==> src/rtl/mem_port_arbiter_pkg.sv <==
// Shared encodings for the fetch/load-store memory port arbiter.
package mem_port_arbiter_pkg;

  localparam logic [1:0] ST_RUN    = 2'd0;
  localparam logic [1:0] ST_DRAIN  = 2'd1;
  localparam logic [1:0] ST_HALTED = 2'd2;

  localparam logic [1:0] OWN_NONE  = 2'd0;
  localparam logic [1:0] OWN_FETCH = 2'd1;
  localparam logic [1:0] OWN_LOAD  = 2'd2;

  // Memory strobes are active low.
  localparam logic MEM_ON  = 1'b0;
  localparam logic MEM_OFF = 1'b1;

  localparam int CNT_W = 4;

endpackage

==> src/rtl/mem_port_arbiter_starve_cnt.sv <==
// Saturating count of consecutive denied fetch cycles; flags when fetch must win.
module mem_port_starve_cnt
  import mem_port_arbiter_pkg::*;
#(
  parameter int MAX_WAIT = 4
) (
  input  logic clk,
  input  logic rst_n,
  input  logic i_en,
  input  logic i_fetch_req,
  input  logic i_fetch_ack,
  output logic o_starved
);

  localparam logic [CNT_W-1:0] LP_MAX = CNT_W'(MAX_WAIT);

  logic [CNT_W-1:0] r_cnt;

  // Frozen while disabled so a paused core does not lose its accumulated wait.
  always_ff @(posedge clk or negedge rst_n) begin
    if (!rst_n) begin
      r_cnt <= '0;
    end else if (i_en) begin
      if (i_fetch_ack || !i_fetch_req) begin
        r_cnt <= '0;
      end else if (r_cnt < LP_MAX) begin
        r_cnt <= r_cnt + 1'b1;
      end
    end
  end

  assign o_starved = (r_cnt >= LP_MAX);

endmodule

==> src/rtl/mem_port_arbiter.sv <==
// Shares one single-port memory between fetch and load/store; data-first with a
// fetch starvation guard, one-cycle read return, and a drain-to-idle halt sequence.
module mem_port_arbiter
  import mem_port_arbiter_pkg::*;
#(
  parameter int ADDR_W   = 32,
  parameter int DATA_W   = 32,
  parameter int MAX_WAIT = 4
) (
  input  logic              clk,
  input  logic              rst_n,
  input  logic              en,
  input  logic              halt_req,
  input  logic              i_req,
  input  logic [ADDR_W-1:0] i_addr,
  output logic              i_ack,
  output logic              i_rvalid,
  output logic [DATA_W-1:0] i_rdata,
  input  logic              d_req,
  input  logic              d_we,
  input  logic [ADDR_W-1:0] d_addr,
  input  logic [DATA_W-1:0] d_wdata,
  output logic              d_ack,
  output logic              d_rvalid,
  output logic [DATA_W-1:0] d_rdata,
  output logic [ADDR_W-1:0] mem_addr,
  output logic [DATA_W-1:0] mem_datain,
  output logic              mem_wen,
  output logic              mem_oen,
  input  logic [DATA_W-1:0] mem_dataout,
  output logic              idle
);

  logic [1:0] r_state;
  logic [1:0] w_state_nxt;
  logic [1:0] r_owner;
  logic [1:0] w_owner_nxt;
  logic       w_live;
  logic       w_fetch_ok;
  logic       w_data_ok;
  logic       w_starved;
  logic       w_gnt_i;
  logic       w_gnt_d;

  mem_port_starve_cnt #(
    .MAX_WAIT (MAX_WAIT)
  ) u_starve_cnt (
    .clk         (clk),
    .rst_n       (rst_n),
    .i_en        (en),
    .i_fetch_req (i_req),
    .i_fetch_ack (w_gnt_i),
    .o_starved   (w_starved)
  );

  // Grants are combinational, so reset gates them to keep the memory quiet
  // while rst_n is low.
  assign w_live     = rst_n & en;
  assign w_fetch_ok = w_live && (r_state == ST_RUN) && !halt_req;
  assign w_data_ok  = w_live && ((r_state == ST_RUN) || (r_state == ST_DRAIN));
  assign w_gnt_i    = w_fetch_ok && i_req && (!d_req || w_starved);
  assign w_gnt_d    = w_data_ok && d_req && !w_gnt_i;

  assign i_ack = w_gnt_i;
  assign d_ack = w_gnt_d;

  always_comb begin
    mem_addr    = '0;
    mem_datain  = '0;
    mem_wen     = MEM_OFF;
    mem_oen     = MEM_OFF;
    w_owner_nxt = OWN_NONE;
    if (w_gnt_i) begin
      mem_addr    = i_addr;
      mem_oen     = MEM_ON;
      w_owner_nxt = OWN_FETCH;
    end else if (w_gnt_d) begin
      mem_addr = d_addr;
      if (d_we) begin
        mem_datain = d_wdata;
        mem_wen    = MEM_ON;
      end else begin
        mem_oen     = MEM_ON;
        w_owner_nxt = OWN_LOAD;
      end
    end
  end

  // Leave DRAIN once nothing is requested and nothing will be returned next
  // cycle, so HALTED follows directly after the last rvalid.
  always_comb begin
    w_state_nxt = r_state;
    case (r_state)
      ST_RUN:    if (halt_req) w_state_nxt = ST_DRAIN;
      ST_DRAIN:  if (!d_req && (w_owner_nxt == OWN_NONE)) w_state_nxt = ST_HALTED;
      ST_HALTED: w_state_nxt = ST_HALTED;
      default:   w_state_nxt = ST_RUN;
    endcase
  end

  always_ff @(posedge clk or negedge rst_n) begin
    if (!rst_n) begin
      r_state <= ST_RUN;
      r_owner <= OWN_NONE;
    end else begin
      r_state <= w_state_nxt;
      r_owner <= w_owner_nxt;
    end
  end

  assign i_rvalid = (r_owner == OWN_FETCH);
  assign d_rvalid = (r_owner == OWN_LOAD);
  assign i_rdata  = i_rvalid ? mem_dataout : '0;
  assign d_rdata  = d_rvalid ? mem_dataout : '0;
  assign idle     = (r_state == ST_HALTED);

endmodule

==> config.mk <==
export PLATFORM = asap7
export DESIGN_NAME = mem_port_arbiter
export DESIGN_NICKNAME = d
export VERILOG_FILES = /design/src/rtl/mem_port_arbiter_pkg.sv /design/src/rtl/mem_port_arbiter_starve_cnt.sv /design/src/rtl/mem_port_arbiter.sv
export SDC_FILE = /design/constraint.sdc
export NUM_CORES = 1
export LEC_CHECK = 0
export ABC_CLOCK_PERIOD_IN_PS = 460
export BUFFER_PORTS_ARGS = -buffer_cell BUFx4_ASAP7_75t_R
export CORE_UTILIZATION = 31
export CORNER = WC
export CTS_CLUSTER_SIZE = 40
export DETAILED_ROUTE_END_ITERATION = 16
export GPL_TIMING_DRIVEN = 0
export HOLD_SLACK_MARGIN = 8.0
export PLACE_DENSITY = 0.81
export SETUP_SLACK_MARGIN = 10.0
export SLEW_MARGIN = 20
export SYNTH_ARGS = -nofsm -noshare
export SYNTH_HDL_FRONTEND = slang
export SYNTH_SLANG_ARGS = --single-unit
export TNS_END_PERCENT = 20
==> constraint.sdc <==
# times in ps, capacitances in fF
create_clock -name clk -period 460 [get_ports clk]
set_input_delay 46 -clock clk [delete_from_list [all_inputs] [get_ports clk]]
set_output_delay 46 -clock clk [all_outputs]
set_load 5 [all_outputs]
# After elaboration in Yosys (flattened, before gate mapping)
# Cells that the tools add are included.
dict set report totals {
  word_cells 54
  register_bits 8
  in_bits 135
  memories 0
  out_inout_bits 135
  romBits 0
  latchBits 0
  mem_bits_rw 0
}
dict set report op_classes {
  n_mux 21
  mul 0
  n_lt_le_gt_ge 2
  div 0
  n_eq_ne 6
  shifts 0
  reduce_logical 20
  bitwise 1
  addsub 1
}
# op n
set ops {}
lappend ops {{$mux W32} 7}
lappend ops {{$mux W2} 5}
lappend ops {{$logic_and A1 B1 Y1} 8}
lappend ops {{$mux W4} 2}
lappend ops {{$mux W1} 6}
lappend ops {{$pmux W2 S3} 1}
lappend ops {{$add A4 B1 Y4 const B} 1}
lappend ops {{$eq A2 B1 Y1 const B} 2}
lappend ops {{$eq A2 B2 Y1 const B} 2}
lappend ops {{$ge A4 B3 Y1 const B} 1}
lappend ops {{$logic_not A1 Y1} 4}
lappend ops {{$logic_not A2 Y1} 2}
lappend ops {{$lt A4 B3 Y1 const B} 1}
lappend ops {{$reduce_and A2 Y1} 2}
lappend ops {{$logic_or A1 B1 Y1} 3}
lappend ops {{$ne A2 B1 Y1 const B} 1}
lappend ops {{$ne A2 B2 Y1 const B} 1}
lappend ops {{$reduce_bool A2 Y1} 1}
lappend ops {{$and A1 B1 Y1} 1}

# Logic depth before layout (Yosys ltp)
dict set report depth {
  ltp_word 13
  ltp_mapped 6
  ltp_nobuf 4
}

# Cells and area by module
# From an unflattened synthesis, not the netlist that was laid out.
dict set report hier_totals {
  cells_unflattened 287
  area_unflattened_um2 27.512
}
# mod cells_each area_each_um2 instances
set by_module_without_submodules {}
lappend by_module_without_submodules {mem_port_arbiter 263 24.349 1}
lappend by_module_without_submodules {mem_port_starve_cnt 24 3.164 1}

# Least setup slack after synthesis
# No wires, ideal clock.
dict set report synth_path {
  kind {register -> output}
  start {register u_starve_cnt.r_cnt[3]}
  end {output port mem_addr[23]}
  path_stages_with_launch 6
  required_ps 414.0
  n_path_buf 1
  setup_slack_ps 38.2
  t_arrival_ps 375.8
  cell_sequence {DFFASRHQNx1 -> AND3x1 -> OR4x2 -> INVx2 -> BUFx3 -> AO22x2}
}
dict set report synth_via {
  elab_chain_len 7
}
# item line
set synth_rtl {}
lappend synth_rtl {{from (decl)} mem_port_arbiter_starve_cnt.sv:17} ;# logic [CNT_W-1:0] r_cnt;
lappend synth_rtl {{from (signal assigned)} mem_port_arbiter_starve_cnt.sv:27} ;# r_cnt <= r_cnt + 1'b1;
lappend synth_rtl {{$ge A4 B3 Y1 *} mem_port_arbiter_starve_cnt.sv:32} ;# assign o_starved = (r_cnt >= LP_MAX);
lappend synth_rtl {{$logic_or A1 B1 Y1 *} mem_port_arbiter.sv:61} ;# assign w_gnt_i = w_fetch_ok && i_req && (!d_req || w_starved);
lappend synth_rtl {{$logic_and A1 B1 Y1 *} mem_port_arbiter.sv:61}
lappend synth_rtl {{named net i_ack} mem_port_arbiter.sv:16} ;# output logic i_ack,
lappend synth_rtl {{$logic_not A1 Y1} mem_port_arbiter.sv:62} ;# assign w_gnt_d = w_data_ok && d_req && !w_gnt_i;
lappend synth_rtl {{$logic_and A1 B1 Y1} mem_port_arbiter.sv:62}
lappend synth_rtl {{$mux W32} mem_port_arbiter.sv:77} ;# end else if (w_gnt_d) begin
lappend synth_rtl {{$mux W32 *} mem_port_arbiter.sv:73} ;# if (w_gnt_i) begin
lappend synth_rtl {{to (decl)} mem_port_arbiter.sv:26} ;# output logic [ADDR_W-1:0] mem_addr,
# Mark *: on every way through the listed nets, which the timed path passes. The rest lies on a longest branch.

# Worst setup path after layout
dict set report layout_path {
  start {register u_starve_cnt.r_cnt[3]}
  end {output port mem_addr[24]}
}
dict set report layout_via {
  elab_chain_len 7
}
# item line
set layout_rtl {}
lappend layout_rtl {{$ge A4 B3 Y1 *} mem_port_arbiter_starve_cnt.sv:32}
lappend layout_rtl {{$logic_or A1 B1 Y1 *} mem_port_arbiter.sv:61}
lappend layout_rtl {{$logic_and A1 B1 Y1 *} mem_port_arbiter.sv:61}
lappend layout_rtl {{$logic_not A1 Y1} mem_port_arbiter.sv:62}
lappend layout_rtl {{$logic_and A1 B1 Y1} mem_port_arbiter.sv:62}
lappend layout_rtl {{$mux W32} mem_port_arbiter.sv:77}
lappend layout_rtl {{$mux W32 *} mem_port_arbiter.sv:73}
# Every way passes the cells marked *; elsewhere a longest branch is shown, timed or not.

==> impl_metrics.tcl <==
set metrics [dict create \
    startpoint "u_starve_cnt.r_cnt[3]" \
    net-switching-power_uw 55.14 \
    final_common_cell "BUFx4" \
    drive_gt1_frac 0.7719 \
    cts_tree "built" \
    cts.clk_slew.worst_paths_ps 24 \
    holdWs_ps 16.06 \
    antenna_cells 0 \
    final_cell_mix "BUFx4 (202), BUFx6f (69), AND3x1 (67)" \
    drc 0 \
    nFillCells 318 \
    p_per_area_nw_per_um2 2510 \
    ir_drop_uv 1024 \
    syn_area_um2 21.68 \
    hold_violations 0 \
    violations "setup timing" \
    layout.nets 628 \
    setup_tns_ps -694.9 \
    p_comb_frac 0.773 \
    slew_violations 0 \
    grt_pass1_vias 3331 \
    critical_path.max_fanout 6 \
    path_class "flip-flop to output pin" \
    clock_path_buffers 2 \
    cts-root-buf "BUFx2" \
    fin_crit_ps 479.4 \
    outcome "finished with violations" \
    cts.sinks 8 \
    synth_cell_types 27 \
    regToRegSetupSlack_ps 103 \
    regArea_um2 3.033 \
    die_w_um 10.36 \
    multi_input_area_um2 16.56 \
    leakagePower_uw 1.288 \
    cp_slowest_stage_delay_ps 97 \
    final.setup_skew_ps 3.894 \
    gp_congestion 0.6036 \
    vias_per_cell 6.096 \
    htree_num_levels 1 \
    fmax_mhz 2086 \
    ys_seq_area_frac 0.1399 \
    netSwitchingFraction 0.3941 \
    dpl.hpwl_um 987.6 \
    ioPinCount 270 \
    crit_slowest_cell "DFFASRHQNx1" \
    globalRouteTotalUtil 0.1258 \
    insertion_delay_ps 55 \
    die_area_um2 107.4 \
    overflow 0 \
    grt_setup_unrepaired "yes" \
    power_frac_seq 0.154 \
    r2r_start "u_starve_cnt.r_cnt[3]" \
    clockPowerShare 0.074 \
    required_ps 414 \
    cp_data_arrival_time_ps 433 \
    r2r_cells 5 \
    core_area_um2 67.36 \
    finalWorstSetupSlack_ps -19.39 \
    syn_to_final_growth_pct 157.2 \
    yosys_warnings 1 \
    slew_headroom 0.7347 \
    end_kind "output pin" \
    wl_per_cell_um 2.102 \
    std_cell_rows 30 \
    p_int_uw 83.50 \
    setup.worst_path.start_class "flip-flop" \
    cts_made_buffers 3 \
    io_buffers 268 \
    grt_start_max_net_pins 12 \
    ys_ff_latch 8 \
    drt-total-wl_mm 1.158 \
    placed_area_um2 51.09 \
    grt_pass1_wl_mm 1.728 \
    avgSynthCellArea_um2 0.1073 \
    drtIter0Drc 70 \
    dieHeight_um 10.36 \
    path_cells "AND3x1 > OR4x2 > AND2x4 > BUFx3 > AO22x2 > BUFx4f" \
    cap_viol_max_count 0 \
    synth_cells 202 \
    tightest_slew_ps 84.89 \
    worstReg2RegEnd "u_starve_cnt.r_cnt[1]" \
    setup_viol 64 \
    dr.pass1.iters 4 \
    period_share 1.042 \
    final_area_um2 55.75 \
    vias 3359 \
    pre_cts_slack_ps -7.033 \
    p_total_uw 139.9 \
    initial_core_util 0.3219 \
    ant_nets 0 \
    hold_path.class "input port to async pin" \
]
## state kept, by name, summed over array words and instances (netlist names)
name                cells
r_owner                 2
r_state                 2
u_starve_cnt.r_cnt      4
## routing by layer
metal / wire, um / share of wire / global-route usage / vias up
M1: - / - / - / 1298
M2: 341 / 0.29 / 0.2284 / 1558
M3: 501 / 0.43 / 0.2344 / 366
M4: 198 / 0.17 / 0.08925 / 137
M5: 117 / 0.10 / 0.06963 / 0
M6: 0 / 0 / 0 / 0
M7: 0 / 0 / 0 / -
## worst max-delay path: cells and delay by family, from the launching register on
family | cells | cell delay, ps
buffers and inverters | 2 | 70
flip-flops | 1 | 97
AND/OR/NAND/NOR | 3 | 168
AO/OA/AOI/OAI | 1 | 42
## per-stage QoR
| stage | cells | utilization |
|---|---|---|
| after floorplan | 209 | - |
| after global placement | 537 | 0.7584 |
| after detailed placement | 537 | 0.7584 |
| after CTS | 549 | 0.8130 |
| after global routing | 551 | 0.8277 |
| final | 551 | 0.8277 |
## cell type report
cell class	instances	area share
Tap cell	60	0.03138
Sequential cell	8	0.05439
Timing Repair Buffer	279	0.5557
Tie cell	8	0.006276
Buffer	24	0.04289
Multi-Input combinational cell	159	0.2971
Clock buffer	3	0.003923
Inverter	10	0.008368
## synth_stat cells, drive strengths merged
library cell / count / share of area
TIEHI: 1 / 0.0020
OR3: 1 / 0.0040
OR4: 2 / 0.010
NAND2: 3 / 0.012
AND5: 1 / 0.0054
AND3: 68 / 0.28
AOI22: 1 / 0.0067
AO21: 3 / 0.012
NOR2: 3 / 0.012
AND4: 2 / 0.0094
AO221: 1 / 0.0067
OA21: 1 / 0.0047
DFFASRHQN: 8 / 0.14
BUF: 24 / 0.091
AOI21: 1 / 0.0054
INV: 10 / 0.021
NAND3: 1 / 0.0074
AND2: 38 / 0.16
OA211: 1 / 0.0054
AO22: 32 / 0.21
## cell families (layout without fill, tap and decap cells)
group,Yosys count,in the layout,share of synthesized area
and+or+nand+nor,119,119,0.4916
AOI/OAI and AO/OA,40,40,0.2542
DFF,8,8,0.1399
other,1,8,0.002017
buffers and inverters,34,316,0.1123
## worst max-delay path by stage
stage / end / slack [ps] / cells past startpoint
after floorplan: mem_addr[23] / 38 / 5
after global placement: mem_addr[22] / -8 / 6
after detailed placement: mem_addr[4] / -7 / 6
after CTS: mem_addr[4] / -14 / 6
after global routing: mem_addr[24] / -28 / 6
final: mem_addr[24] / -19 / 6
## timing repair
item	4_1_cts	5_1_grt
cloned	0	2
setup buffers	7	0
pin swaps	8	23
hold endpoints to repair	10	0
gates resized for setup	119	35
hold buffers	2	0
setup endpoints to repair	68	67
## power by group through the flow
stage / registers (uW) / logic (uW) / clock network (uW)
floorplan: 22.8 / 48.9 / 0
global placement: 23.5 / 94.0 / 0
detailed placement: 23.6 / 94.8 / 0
CTS: 21.3 / 105 / 10.3
global route: 21.8 / 111 / 10.9
finish: 21.5 / 108 / 10.3
No activity file was read; power rests on OpenSTA's default activity.
